`src/rtl/arilla_bus_arbiter.sv`:
```
// Purpose: two-requester arbiter for one arilla bus segment (hart path = m0, debug SBA = m1).
// Latency: the bus access happens in the ack cycle; read data returns ReadLatency cycles later.
// Backpressure: a requester holds read/write until its ack; a losing requester simply sees ack low.
//
// Ports:
//   clk, rst_n                 clock, asynchronous active-low reset
//   mN_read/mN_write           request strobes (N = 0,1), held until mN_ack
//   mN_address/byte_enable/wdata  access attributes, muxed onto the bus for the winner
//   mN_lock                    keep ownership after this access (atomic sequences)
//   mN_ack                     request accepted and performed this cycle
//   mN_rvalid/mN_rdata         returned read data for requester N (rdata mirrors bus_rdata)
//   bus_*                      shared bus strobes, address, byte enables, write data, read data
//   busy                       a read is in flight or a lock is held
module arilla_bus_arbiter #(
  parameter int AddressWidth  = 30,
  parameter int DataWidth     = 32,
  parameter int ReadLatency   = 1,
  parameter int FixedPriority = 0,
  parameter int MaxBurst      = 4
) (
  input  logic                     clk,
  input  logic                     rst_n,
  input  logic                     m0_read,
  input  logic                     m0_write,
  input  logic [AddressWidth-1:0]  m0_address,
  input  logic [DataWidth/8-1:0]   m0_byte_enable,
  input  logic [DataWidth-1:0]     m0_wdata,
  input  logic                     m0_lock,
  output logic                     m0_ack,
  output logic                     m0_rvalid,
  output logic [DataWidth-1:0]     m0_rdata,
  input  logic                     m1_read,
  input  logic                     m1_write,
  input  logic [AddressWidth-1:0]  m1_address,
  input  logic [DataWidth/8-1:0]   m1_byte_enable,
  input  logic [DataWidth-1:0]     m1_wdata,
  input  logic                     m1_lock,
  output logic                     m1_ack,
  output logic                     m1_rvalid,
  output logic [DataWidth-1:0]     m1_rdata,
  output logic                     bus_read,
  output logic                     bus_write,
  output logic [AddressWidth-1:0]  bus_address,
  output logic [DataWidth/8-1:0]   bus_byte_enable,
  output logic [DataWidth-1:0]     bus_wdata,
  input  logic [DataWidth-1:0]     bus_rdata,
  output logic                     busy
);

  localparam logic [3:0] BurstMax = 4'(MaxBurst);

  typedef enum logic [1:0] {
    IDLE = 2'd0,
    OWN0 = 2'd1,
    OWN1 = 2'd2
  } state_t;

  state_t                 state_q, state_d;
  logic                   rr_ptr_q, rr_ptr_d;   // last winner
  logic [3:0]             burst_q, burst_d;
  logic                   lock_q, lock_d;       // owner's lock from its last grant
  logic [ReadLatency-1:0] tag_vld_q, tag_id_q;

  logic req0, req1;
  logic gnt_vld, gnt_id;
  logic own_id, own_req, peer_req, own_lock, blocked;

  assign req0     = m0_read | m0_write;
  assign req1     = m1_read | m1_write;
  assign own_id   = (state_q == OWN1);
  assign own_req  = own_id ? req1 : req0;
  assign peer_req = own_id ? req0 : req1;
  assign own_lock = own_id ? m1_lock : m0_lock;
  // A locked owner is never forced to yield.
  assign blocked  = (burst_q == BurstMax) && peer_req && !lock_q;

  always_comb begin
    gnt_vld  = 1'b0;
    gnt_id   = 1'b0;
    state_d  = state_q;
    rr_ptr_d = rr_ptr_q;
    burst_d  = burst_q;
    lock_d   = lock_q;
    case (state_q)
      IDLE: begin
        if (req0 || req1) begin
          gnt_vld = 1'b1;
          if (req0 && req1) begin
            gnt_id = (FixedPriority != 0) ? 1'b0 : ~rr_ptr_q;
          end else begin
            gnt_id = req1;
          end
        end
      end
      OWN0, OWN1: begin
        if (own_req && !blocked) begin
          gnt_vld = 1'b1;
          gnt_id  = own_id;
        end else if (own_req) begin
          gnt_vld = 1'b1;
          gnt_id  = ~own_id;
        end else if (lock_q && own_lock) begin
          // Owner idles but still asserts lock: hold the bus, grant nobody.
          gnt_vld = 1'b0;
        end else if (peer_req) begin
          // Owner idle with lock low releases immediately to a waiting peer.
          gnt_vld = 1'b1;
          gnt_id  = ~own_id;
        end else begin
          state_d = IDLE;
          lock_d  = 1'b0;
        end
      end
      default: state_d = IDLE;
    endcase

    // No grant may leak onto the bus while reset is asserted.
    if (!rst_n) begin
      gnt_vld = 1'b0;
    end

    if (gnt_vld) begin
      state_d  = gnt_id ? OWN1 : OWN0;
      rr_ptr_d = gnt_id;
      lock_d   = gnt_id ? m1_lock : m0_lock;
      if ((state_q != IDLE) && (own_id == gnt_id)) begin
        burst_d = (burst_q >= BurstMax) ? BurstMax : burst_q + 4'd1;
      end else begin
        burst_d = 4'd1;
      end
    end
  end

  assign m0_ack = gnt_vld & ~gnt_id;
  assign m1_ack = gnt_vld &  gnt_id;

  always_comb begin
    bus_read        = 1'b0;
    bus_write       = 1'b0;
    bus_address     = '0;
    bus_byte_enable = '0;
    bus_wdata       = '0;
    if (m0_ack) begin
      bus_read        = m0_read;
      bus_write       = m0_write;
      bus_address     = m0_address;
      bus_byte_enable = m0_byte_enable;
      bus_wdata       = m0_wdata;
    end else if (m1_ack) begin
      bus_read        = m1_read;
      bus_write       = m1_write;
      bus_address     = m1_address;
      bus_byte_enable = m1_byte_enable;
      bus_wdata       = m1_wdata;
    end
  end

  always_ff @(posedge clk or negedge rst_n) begin
    if (!rst_n) begin
      state_q   <= IDLE;
      rr_ptr_q  <= 1'b0;
      burst_q   <= 4'd0;
      lock_q    <= 1'b0;
      tag_vld_q <= '0;
      tag_id_q  <= '0;
    end else begin
      state_q      <= state_d;
      rr_ptr_q     <= rr_ptr_d;
      burst_q      <= burst_d;
      lock_q       <= lock_d;
      // Tag pipeline: stage 0 captures the read granted this cycle.
      tag_vld_q[0] <= gnt_vld & (gnt_id ? m1_read : m0_read);
      tag_id_q[0]  <= gnt_id;
      for (int i = ReadLatency - 1; i > 0; i--) begin
        tag_vld_q[i] <= tag_vld_q[i-1];
        tag_id_q[i]  <= tag_id_q[i-1];
      end
    end
  end

  assign m0_rvalid = tag_vld_q[ReadLatency-1] & ~tag_id_q[ReadLatency-1];
  assign m1_rvalid = tag_vld_q[ReadLatency-1] &  tag_id_q[ReadLatency-1];
  assign m0_rdata  = bus_rdata;
  assign m1_rdata  = bus_rdata;
  assign busy      = (|tag_vld_q) | lock_q;

endmodule

```
`config.mk`:
```
export PLATFORM = ihp-sg13g2
export DESIGN_NAME = arilla_bus_arbiter
export DESIGN_NICKNAME = d
export VERILOG_FILES = /design/src/rtl/arilla_bus_arbiter.sv
export SDC_FILE = /design/constraint.sdc
export NUM_CORES = 1
export LEC_CHECK = 0
export ABC_AREA = 1
export BUFFER_PORTS_ARGS = -buffer_cell sg13g2_buf_4
export CORE_UTILIZATION = 31
export DETAILED_ROUTE_END_ITERATION = 10
export GPL_TIMING_DRIVEN = 0
export PLACE_DENSITY = 0.81
export SKIP_CTS_REPAIR_TIMING = 1
export SLEW_MARGIN = 20
export SYNTH_ARGS = -nofsm -noshare
export SYNTH_HDL_FRONTEND = slang
export SYNTH_SLANG_ARGS = --single-unit
export TNS_END_PERCENT = 30
```
`constraint.sdc`:
```
create_clock -name clk -period 2.15 [get_ports clk]
set_input_delay 0.645 -clock clk [delete_from_list [all_inputs] [get_ports clk]]
set_output_delay 0.645 -clock clk [all_outputs]
set_load 0.02 [all_outputs]
```
==> metrics.md, run 1 <==
| Metric | Value |
|---|---|
| Lkg Pwr | 291 nW |
| Hold depth | 2 |
| Slew Limit Fails | 0 |
| GP Congestion | 0.665 |
| Port Buf Inserts | 276 |
| Initial antenna violation count | 0 |
| Design Area, Final | 0.00860 mm^2 |
| Via density | 4.62 |
| Worst Path Buf+Inv | 8 |
| Period utilization | 1.20 |
| CTS H-Tree Depth | 1 |
| Mapped Avg Cell Area | 9.51 um^2 |
| Critical path required time | 1500 ps |
| Yosys reg bits | 9 |
| Wirelength, routed | 17.8 mm |
| Yosys warns | 1 |
| Worst stage delay on the critical path | 230 ps |
| Iter 0 DRT Violations | 175 |
| Drt wl/cell | 25.8 um |
| Critical path startpoint category | input port |
| Slowest CP cell | a221oi_1 |
| Final Util | 0.762 |
| CP cell instances | buf_16, inv_8, nand2_2, buf_2, a221oi_1, a21oi_2, buf_1, nor2_2, buf_8, buf_16, buf_16, nand2_2, o21ai_1, buf_4 |
| Max cap viols | 0 |
| Worst Reg-to-Reg Cells | 15 |
| Clk buf depth | 2 |
| Syn Inst Count | 375 |
| Slew @ Worst Pin | 233 ps |
| Ports | 309 |
| Initial Utilization | 0.316 |
| Die Ht | 142 um |
| Worst setup margin | -429 ps |
| Antenna fix cells | 0 |
| Worst path depth | 14 |
| CTS tree | built |
| DRC viols | 0 |
| Layout cell share with drive strength beyond 1 | 0.506 |
| Max Fclk | 388 MHz |
| Critical Path Fanout Max | 8 |
| Most used cell, CP | buf_16 |
| Clock latency on the worst-skew pair | 160 ps |
| Metal4 wire len | 446 um |
| Seq/Total Area, Yosys | 0.124 |
| Slew margin rel. | 0.907 |
| Pin count of the biggest net entering global routing | 9 |
| Hold Crit Class | reg2reg |
| Fillers | 481 |
| Gr usage total | 0.112 |
| Pins over their fanout limit | 0 |
| Antenna Violating Nets Remaining | 0 |
| Distinct cells, synth | 19 |
| Nets | 863 |
| Clock skew | 1.92 ps |
| Peak VDD IR | 6.90 mV |
| Tmin final | 2580 ps |
| CP Capture Type | output port |
| DP Cell Count | 666 |
| Row count | 28 |
| RSZ-0062 raised after global routing | true |
| Tap cells | 0 |
| Setup_tns | -25,830 ps |
| Critical Path AT | 1930 ps |
| Mapped cell area | 0.00357 mm^2 |
| Via count of the first global-routing pass | 3,271 |
| First-pass GRT wire length | 24.6 mm |
| Final HPWL DP | 16.0 mm |
| Hold Vio Cnt, Final | 0 |
| Congestion Overflow GR | 0 |
| Die ar. | 0.0202 mm^2 |
| Syn_nets | 547 |
| Failing checks | negative setup slack |
| Outcome | complete, but fails checks |
| Routed vias | 3,188 |
| Router iterations before antenna repair | 6 |
| Post-route Metal2 wirelength | 9.64 mm |
| Setup Viol. Count Final | 70 |
| Metal3 wire length | 7.74 mm |
| Area delta synth->final | 141% |
| CP Class | in2out |
| Worst path top cell family by delay | buffers and inverters |
| Clock Sinks | 9 |
| Clock-pin slew on the worst setup and hold paths | 40 ps |
| Power density over the cells | 411 mW/mm^2 |
| Core ar. | 0.0113 mm^2 |
| Inserted Clock Buffers | 3 |
| Die width | 142 um |
| Post-DP Area | 0.00773 mm^2 |
| Pre-CTS WS | -580 ps |
| Clock root cell | buf_4 |
| Non-filler instance count after layout | 690 |
-- cells in the mapped netlist (all sizes together) --
library cell / n / share of area
a21o: 1 / 0.0036
a21oi: 6 / 0.018
a221oi: 1 / 0.0041
buf: 80 / 0.28
dfrbpq: 9 / 0.12
inv: 85 / 0.13
nand2: 102 / 0.21
nand2b: 1 / 0.0025
nand3: 7 / 0.018
nand4: 1 / 0.0031
nor2: 8 / 0.016
o21ai: 73 / 0.19
xnor2: 1 / 0.0041
-- final timing paths --
| check | from | slack [ps] | end |
|---|---|---|---|
| max in group asynchronous | rst_n | 1200 | burst_q[1] |
| hold / removal | burst_q[2] | 310 | burst_q[2] |
| setup reg to reg | state_q[1] | 500 | tag_vld_q |
| hold reg to reg | burst_q[2] | 310 | burst_q[2] |
| setup / recovery | m0_write | -430 | bus_read |
| min in group asynchronous | rst_n | 670 | tag_id_q |
-- where the power goes --
part           total (W)  internal (W)  switching, W
Clock          0.0000897     0.0000525     0.0000371
Sequential      0.000373      0.000336     0.0000377
Combinational    0.00307       0.00170       0.00137
-- cell families after synthesis --
logic type / count (synthesis) / share of synthesized area
compound gates: 81 / 0.212
xor+xnor: 1 / 0.00407
buf+inv: 165 / 0.410
flops: 9 / 0.124
simple gates: 119 / 0.250
-- layout by cell type, fill, tap and decap left out --
cell type / count
inv_2: 2
nand4_1: 1
o21ai_1: 73
buf_16: 22
nand2b_1: 1
inv_1: 79
xnor2_1: 1
a21oi_2: 2
a221oi_1: 1
inv_8: 4
a21oi_1: 4
nand3_1: 7
nor2_1: 7
nand2_2: 27
a21o_1: 1
inv_4: 1
buf_1: 82
nand2_1: 75
buf_4: 277
nor2_2: 1
buf_8: 10
dfrbpq_1: 9
buf_2: 3
-- flip-flops by register name (all words and copies together), names as in the netlist --
name / cells
tag_id_q: 1
lock_q: 1
tag_vld_q: 1
rr_ptr_q: 1
burst_q: 3
state_q: 2
-- layer usage --
layer | vias up | global-route usage | part of all wire
Metal4 | 0 | 0.00370 | 0.025
Metal1 | 1699 | - | -
Metal2 | 1420 | 0.273 | 0.54
Metal3 | 69 | 0.180 | 0.43
Metal5 | - | 0 | 0
-- stage by stage --
step	total power (W)	hold slack, ps
after global routing	0.00373	331
final	0.00354	306
after CTS	0.00306	305
after detailed placement	0.00297	293
after global placement	0.00287	288
after floorplan	0.00178	271
-- worst reg2reg max path, delay by kind of cell, from the launching register on --
| kind | cells | stage delay, ps |
|---|---|---|
| AOI/OAI and AO/OA | 2 | 240 |
| buffers and inverters | 6 | 520 |
| DFF | 1 | 230 |
| and+or+nand+nor | 7 | 550 |
-- area by class of cell --
type,instances,area [um^2],share of cell area
timing repair buffer,311,4770,0.555
sequential,9,441,0.0513
multi-input combinational,201,1750,0.204
inverter,85,523,0.0608
clock inverter,1,5.44,0.000633
buffer,80,1060,0.123
clock buffer,3,43.5,0.00506
(Power assumes the default switching activity.)
==> inputs of run 2 (changes only) <==
--- a/config.mk
+++ b/config.mk
@@ -7,10 +7,12 @@
 export LEC_CHECK = 0
 export ABC_AREA = 1
 export BUFFER_PORTS_ARGS = -buffer_cell sg13g2_buf_4
+export CORE_ASPECT_RATIO = 1.5
 export CORE_UTILIZATION = 31
 export DETAILED_ROUTE_END_ITERATION = 10
 export GPL_TIMING_DRIVEN = 0
 export PLACE_DENSITY = 0.81
+export REMOVE_ABC_BUFFERS = 1
 export SKIP_CTS_REPAIR_TIMING = 1
 export SLEW_MARGIN = 20
 export SYNTH_ARGS = -nofsm -noshare
==> run 2 against run 1 <==
Net effect:
- the flow still finishes with violations (negative setup slack)
- total power decreased by 15%
- critical path depth shrank 2
- die area up 0.77%
- sequential power is essentially flat
- critical endpoint is now bus_address[20]
==> metrics.md, run 2 (same netlist as run 1, synthesis figures left out) <==
| Metric | Value |
|---|---|
| Slew @ Worst Pin | 227 ps (was 233 ps) |
| Sequential group share of total power | 0.124 (was 0.106) |
| Multi-input logic area | 0.00171 mm^2 (was 0.00175 mm^2) |
| DP Cell Count | 532 (was 666) |
| Tap cells | 0 (unchanged) |
| Register cell area after layout | 441 um^2 (unchanged) |
| Largest register FFs | 3 (unchanged) |
| DRC viols | 0 (unchanged) |
| Die ar. | 0.0204 mm^2 (was 0.0202 mm^2) |
| Clk buf depth | 2 (unchanged) |
| Pins over their fanout limit | 0 (unchanged) |
| Clock skew | 2.31 ps (was 1.92 ps) |
| Clock latency on the worst-skew pair | 170 ps (was 160 ps) |
| Post-route Metal2 wirelength | 8.71 mm (was 9.64 mm) |
| Clock Sinks | 9 (unchanged) |
| CTS H-Tree Depth | 1 (unchanged) |
| Pint | 0.00168 W (was 0.00209 W) |
| Core ar. | 0.0112 mm^2 (was 0.0113 mm^2) |
| First-pass GRT wire length | 22.4 mm (was 24.6 mm) |
| Final HPWL DP | 15.1 mm (was 16.0 mm) |
| Most frequent cells in the layout | buf_4, nand2_1, inv_1 (was buf_4, buf_1, inv_1) |
| Clock-pin slew on the worst setup and hold paths | 40 ps (about the same) |
| Area delta synth->final | 87.6% (was 141%) |
| Peak VDD IR | 6.97 mV (was 6.90 mV) |
| Router iterations before antenna repair | 4 (was 6) |
| Non-filler instance count after layout | 562 (was 690) |
| Regs by FF count | burst_q: 3 flops, state_q: 2 flops (unchanged) |
| R2R Path Start | state_q[1] (unchanged) |
| Switching part of the total | 0.438 (was 0.408) |
| Metal3 wire length | 6.86 mm (was 7.74 mm) |
| Ports | 309 (unchanged) |
| GP Congestion | 0.643 (was 0.665) |
| Wirelength, routed | 17.1 mm (was 17.8 mm) |
| Initial Utilization | 0.319 (was 0.316) |
| Lkg Pwr | 356 nW (was 291 nW) |
| Tmin final | 2620 ps (was 2580 ps) |
| Slew Limit Fails | 0 (unchanged) |
| Outcome | complete, but fails checks (unchanged) |
| Commonest non-fill, non-tap cell in the layout | buf_4 (unchanged) |
| Top reg by flops | burst_q (unchanged) |
| CP startpoint | m1_lock (was m0_write) |
| CP Class | in2out (unchanged) |
| CP Capture Type | output port (unchanged) |
| Slew margin rel. | 0.910 (was 0.907) |
| Max Fclk | 381 MHz (was 388 MHz) |
| Worst Path Buf+Inv | 5 (was 8) |
| Iter 0 DRT Violations | 156 (was 175) |
| Power share of the combinational group | 0.844 (was 0.869) |
| Row count | 34 (was 28) |
| Failing checks | negative setup slack (unchanged) |
| Worst stage delay on the critical path | 170 ps (was 230 ps) |
| RSZ-0062 raised after global routing | true (unchanged) |
| WHS | 308 ps (was 306 ps) |
| Highest Signal Layer | Metal5 (was Metal4) |
| Inserted Clock Buffers | 3 (unchanged) |
| Layout cell share with drive strength beyond 1 | 0.468 (was 0.506) |
| Net switching power | 0.00131 W (was 0.00144 W) |
| Worst path top cell family by delay | simple AND/OR/NAND/NOR gates (was buffers and inverters) |
| Period utilization | 1.22 (was 1.20) |
| Pre-CTS WS | -853 ps (was -580 ps) |
| Metal4 wire len | 365 um (was 446 um) |
| Via density | 5.17 (was 4.62) |
| Die width | 123 um (was 142 um) |
| Power density over the cells | 447 mW/mm^2 (was 411 mW/mm^2) |
| Critical path startpoint category | input port (unchanged) |
| Antenna fix cells | 0 (unchanged) |
| Final Util | 0.599 (was 0.762) |
| Critical Path Fanout Max | 8 (unchanged) |
| Pin count of the biggest net entering global routing | 9 (unchanged) |
| Via count of the first global-routing pass | 2,795 (was 3,271) |
| Worst setup margin | -472 ps (was -429 ps) |
| Slowest CP cell | nand3_1 (was a221oi_1) |
| Hold_sp | burst_q[2] (unchanged) |
| Clk network pwr share | 0.032 (was 0.025) |
| Gr usage total | 0.104 (was 0.112) |
| Nets | 735 (was 863) |
| Congestion Overflow GR | 0 (unchanged) |
| Drt wl/cell | 30.5 um (was 25.8 um) |
| Port Buf Inserts | 212 (was 276) |
| Die Ht | 166 um (was 142 um) |
| Initial antenna violation count | 0 (unchanged) |
| Fillers | 628 (was 481) |
| CP cell instances | buf_16, nand2b_1, nand3_1, nand2_1, nand3_1, a21oi_2, nand2_2, buf_8, buf_16, buf_16, o21ai_1, buf_4 (was buf_16, inv_8, nand2_2, buf_2, a221oi_1, a21oi_2, buf_1, nor2_2, buf_8, buf_16, buf_16, nand2_2, o21ai_1, buf_4) |
| Setup Viol. Count Final | 70 (unchanged) |
| Setup_tns | -29,260 ps (was -25,830 ps) |
| Hold Crit Class | reg2reg (unchanged) |
| Clock root cell | buf_4 (unchanged) |
| Routed vias | 2,906 (was 3,188) |
| CTS tree | built (unchanged) |
| Critical Path AT | 1980 ps (was 1930 ps) |
| Max cap viols | 0 (unchanged) |
| Hold Vio Cnt, Final | 0 (unchanged) |
| Antenna Violating Nets Remaining | 0 (unchanged) |
| Most used cell, CP | buf_16 (unchanged) |
| Critical path required time | 1500 ps (about the same) |
[run 2: cell types whose count changed in the layout (fill, tap and decap cells not counted)]
cell     previous run  this run
nor2_1              7         6
nor2_2              1         2
buf_8              10         8
buf_1              82        27
inv_4               1         4
buf_2               3         9
inv_8               4         2
buf_4             277       211
buf_16             22        11
nand2_2            27        13
inv_2               2         1
nand2_1            75        89
[run 2: layer usage]
metal	up-vias	track usage
Metal5	-	0.0291
Metal4	37	0.00182
Metal3	113	0.149
Metal2	1310	0.243
Metal1	1446	-
[run 2: path summary, 6_finish.rpt]
check	endpoint	cells after the start	slack, ps
max	bus_address[20]	12	-470
min reg2reg	burst_q[2]	2	310
max reg2reg	tag_vld_q	10	520
max in group asynchronous	state_q[0]	2	1190
min in group asynchronous	tag_id_q	1	670
min	burst_q[2]	2	310
[run 2: cell type report]
cell class / instances / share of cell area
clock buffer: 3 / 0.00651
clock inverter: 1 / 0.000813
sequential: 9 / 0.0659
inverter: 85 / 0.0765
multi-input combinational: 201 / 0.255
timing repair buffer: 263 / 0.595
[run 2: power by group through the flow]
stage | clock network, W | registers, W | logic, W
5_1_grt | 0.000103 | 0.000378 | 0.00268
3_5_place_dp | 0 | 0.000374 | 0.00204
4_1_cts | 0.0000971 | 0.000371 | 0.00205
6_report | 0.0000943 | 0.000372 | 0.00253
2_1_floorplan | 0 | 0.000365 | 0.000966
3_3_place_gp | 0 | 0.000370 | 0.00200
[run 2: stage by stage]
stage          area (um^2)  total power (W)
3_3_place_gp          5650          0.00237
4_1_cts               5880          0.00252
6_report              6690          0.00299
5_1_grt               6690          0.00316
3_5_place_dp          5830          0.00242
2_1_floorplan         2570          0.00133
[run 2: worst register-to-register path, stage delays in order (launching register included)]
cell and delay, ps:
dfrbpq_1 230, nand2_2 140, nand2_2 50, nand3_1 160
nand2_1 90, nand3_1 160, a21oi_2 150, nand2_2 130
buf_8 110, buf_1 120, o21ai_1 140
==> inputs of run 3 (changes only) <==
--- a/config.mk
+++ b/config.mk
@@ -8,10 +8,10 @@
 export ABC_AREA = 1
 export BUFFER_PORTS_ARGS = -buffer_cell sg13g2_buf_4
 export CORE_ASPECT_RATIO = 1.5
-export CORE_UTILIZATION = 31
+export CORE_UTILIZATION = 35
 export DETAILED_ROUTE_END_ITERATION = 10
 export GPL_TIMING_DRIVEN = 0
-export PLACE_DENSITY = 0.81
+export PLACE_DENSITY = 0.86
 export REMOVE_ABC_BUFFERS = 1
 export SKIP_CTS_REPAIR_TIMING = 1
 export SLEW_MARGIN = 20
==> constraint.sdc (replaced) <==
create_clock -name clk -period 2.6 [get_ports clk]
set_input_delay 0.78 -clock clk [delete_from_list [all_inputs] [get_ports clk]]
set_output_delay 0.78 -clock clk [all_outputs]
set_load 0.02 [all_outputs]
==> run 3 against run 2 <==
Net effect:
- the run still ends with negative setup slack unresolved
- first-iteration DRC count shrank 0.64%
- total power fell by 18%
- die area down 8.7%
- critical path depth grew 4
- largest power group unchanged
- highest routed layer unchanged
==> metrics.md, run 3 (same netlist as run 1, synthesis figures left out) <==
| Metric | Value |
|---|---|
| R2R Path Start | state_q[1] (unchanged) |
| CP Capture Type | output port (unchanged) |
| Critical Path AT | 2000 ps (was 1980 ps) |
| Peak VDD IR | 5.37 mV (was 6.97 mV) |
| Ports | 309 (unchanged) |
| Pint | 0.00137 W (was 0.00168 W) |
| Tap cells | 0 (unchanged) |
| Switching part of the total | 0.443 (was 0.438) |
| Iter 0 DRT Violations | 155 (was 156) |
| WHS | 310 ps (was 308 ps) |
| Design Area, Final | 0.00672 mm^2 (was 0.00669 mm^2) |
| CTS tree | built (unchanged) |
| Gr usage total | 0.114 (was 0.104) |
| Via count of the first global-routing pass | 2,727 (was 2,795) |
| Row count | 32 (was 34) |
| Antenna Violating Nets Remaining | 0 (unchanged) |
| Slew margin rel. | 0.906 (was 0.910) |
| First-pass GRT wire length | 22.4 mm (about the same) |
| Final HPWL DP | 14.7 mm (was 15.1 mm) |
| Commonest non-fill, non-tap cell in the layout | buf_4 (unchanged) |
| Power share of the combinational group | 0.842 (was 0.844) |
| Nets | 731 (was 735) |
| Fillers | 486 (was 628) |
| Tmin final | 2780 ps |
| GP Congestion | 0.635 (was 0.643) |
| WHS Endpoint | burst_q[2] (unchanged) |
| Clock-pin slew on the worst setup and hold paths | 40 ps (about the same) |
| Critical Path Fanout Max | 8 (unchanged) |
| Drt wl/cell | 30.2 um (was 30.5 um) |
| Hold Vio Cnt, Final | 0 (unchanged) |
| Power density over the cells | 367 mW/mm^2 (was 447 mW/mm^2) |
| Most frequent cells in the layout | buf_4, inv_1, o21ai_1 (was buf_4, nand2_1, inv_1) |
| Pin count of the biggest net entering global routing | 9 (unchanged) |
| Routed vias | 2,845 (was 2,906) |
| Initial antenna violation count | 0 (unchanged) |
| Lkg Pwr | 288 nW (was 356 nW) |
| Clock skew | 3.54 ps (was 2.31 ps) |
| Core ar. | 0.00993 mm^2 (was 0.0112 mm^2) |
| Via density | 5.10 (was 5.17) |
| Critical path startpoint category | input port (unchanged) |
| CP Class | in2out (unchanged) |
| Max Fclk | 360 MHz |
| R2R Setup Slk | 1030 ps (was 520 ps) |
| Pins over their fanout limit | 0 (unchanged) |
| Net switching power | 0.00109 W (was 0.00131 W) |
| Setup Viol. Count Final | 69 (was 70) |
| DRC viols | 0 (unchanged) |
| Reg-to-reg endpoint | tag_vld_q (unchanged) |
| Outcome | complete, but fails checks (unchanged) |
| RSZ-0062 raised after global routing | true (unchanged) |
| Clk network pwr share | 0.033 (was 0.032) |
| Antenna fix cells | 0 (unchanged) |
| Slew @ Worst Pin | 236 ps (was 227 ps) |
| Clk buf depth | 2 (unchanged) |
| Regs by FF count | burst_q: 3 flops, state_q: 2 flops (unchanged) |
| Die ar. | 0.0186 mm^2 (was 0.0204 mm^2) |
| Hold Crit Class | reg2reg (unchanged) |
| Max cap viols | 0 (unchanged) |
| Inserted Clock Buffers | 3 (unchanged) |
| Slew Limit Fails | 0 (unchanged) |
| Largest register FFs | 3 (unchanged) |
| Failing checks | negative setup slack (unchanged) |
| Sequential group share of total power | 0.125 (was 0.124) |
| Port Buf Inserts | 212 (unchanged) |
| Clock root cell | buf_4 (unchanged) |
| Area delta synth->final | 88.5% (was 87.6%) |
| Post-DP Area | 0.00585 mm^2 (was 0.00583 mm^2) |
| CTS H-Tree Depth | 1 (unchanged) |
| Wirelength, routed | 16.9 mm (was 17.1 mm) |
| Clock Sinks | 9 (unchanged) |
| Router iterations before antenna repair | 4 (unchanged) |
| Period utilization | 1.07 |
| Die width | 117 um (was 123 um) |
| Worst Reg-to-Reg Cells | 15 (was 10) |
| Hold depth | 2 (unchanged) |
| Hold_sp | burst_q[2] (unchanged) |
| Top reg by flops | burst_q (unchanged) |
| Clock latency on the worst-skew pair | 170 ps (about the same) |
| Initial Utilization | 0.359 (was 0.319) |
| Critical path required time | 1820 ps (was 1500 ps) |
| Congestion Overflow GR | 0 (unchanged) |
| Worst setup margin | -181 ps (was -472 ps) |
| Die Ht | 159 um (was 166 um) |
| Layout cell share with drive strength beyond 1 | 0.509 (was 0.468) |
==> run 3: cell types whose count changed in the layout (fill, tap and decap cells not counted), sizes merged <==
cell  delta
buf      -4
==> run 3: critical path, stage by stage <==
cell,delay [ps]
buf_16,60
inv_8,20
nand2_2,90
buf_1,90
nor2_1,80
nand2_1,60
nand3_1,70
a21oi_2,100
nor2_2,80
buf_2,100
buf_8,80
buf_16,70
buf_16,70
nand2_2,40
o21ai_1,60
buf_4,150
==> run 3: power groups by stage <==
stage | Sequential, W | Clock, W | Combinational, W
finish | 0.000308 | 0.0000820 | 0.00208
global route | 0.000314 | 0.0000891 | 0.00220
CTS | 0.000308 | 0.0000808 | 0.00170
detailed placement | 0.000310 | 0 | 0.00169
global placement | 0.000307 | 0 | 0.00164
floorplan | 0.000302 | 0 | 0.000799
==> run 3: stage by stage <==
stage / utilization / setup TNS, ps / worst slack, ps / total power, W / std cells
global route: 0.677 / -17260 / -310 / 0.00261 / 558
floorplan: - / -81970 / -1180 / 0.00110 / 295
detailed placement: 0.590 / -37780 / -705 / 0.00200 / 535
CTS: 0.594 / -38330 / -706 / 0.00208 / 539
global placement: 0.569 / -139080 / -2020 / 0.00195 / 507
finish: 0.677 / -9520 / -181 / 0.00247 / 558
==> run 3: worst max path at each step <==
stage	from	slack, ps	cells past startpoint	end
global route	m0_read	-310	15	bus_address[10]
detailed placement	m0_write	-700	16	bus_wdata[21]
finish	m0_read	-180	16	bus_wdata[21]
global placement	m0_write	-2020	13	bus_address[23]
CTS	m1_write	-710	17	bus_wdata[21]
floorplan	m0_write	-1180	11	bus_read
==> run 3: cell type report <==
type	instances	area [um^2]	share of cell area
Multi-Input combinational cell	201	1770	0.264
Clock inverter	1	5.44	0.000810
Sequential cell	9	441	0.0656
Timing Repair Buffer	259	3950	0.588
Inverter	85	508	0.0756
Clock buffer	3	43.5	0.00648
==> run 3: per-layer routing <==
| layer | GRT usage | vias to the layer above | wire (um) |
|---|---|---|---|
| Metal1 | - | 1434 | - |
| Metal2 | 0.267 | 1280 | 8410 |
| Metal3 | 0.173 | 104 | 7090 |
| Metal4 | 0.000748 | 27 | 458 |
| Metal5 | 0.0242 | - | 901 |
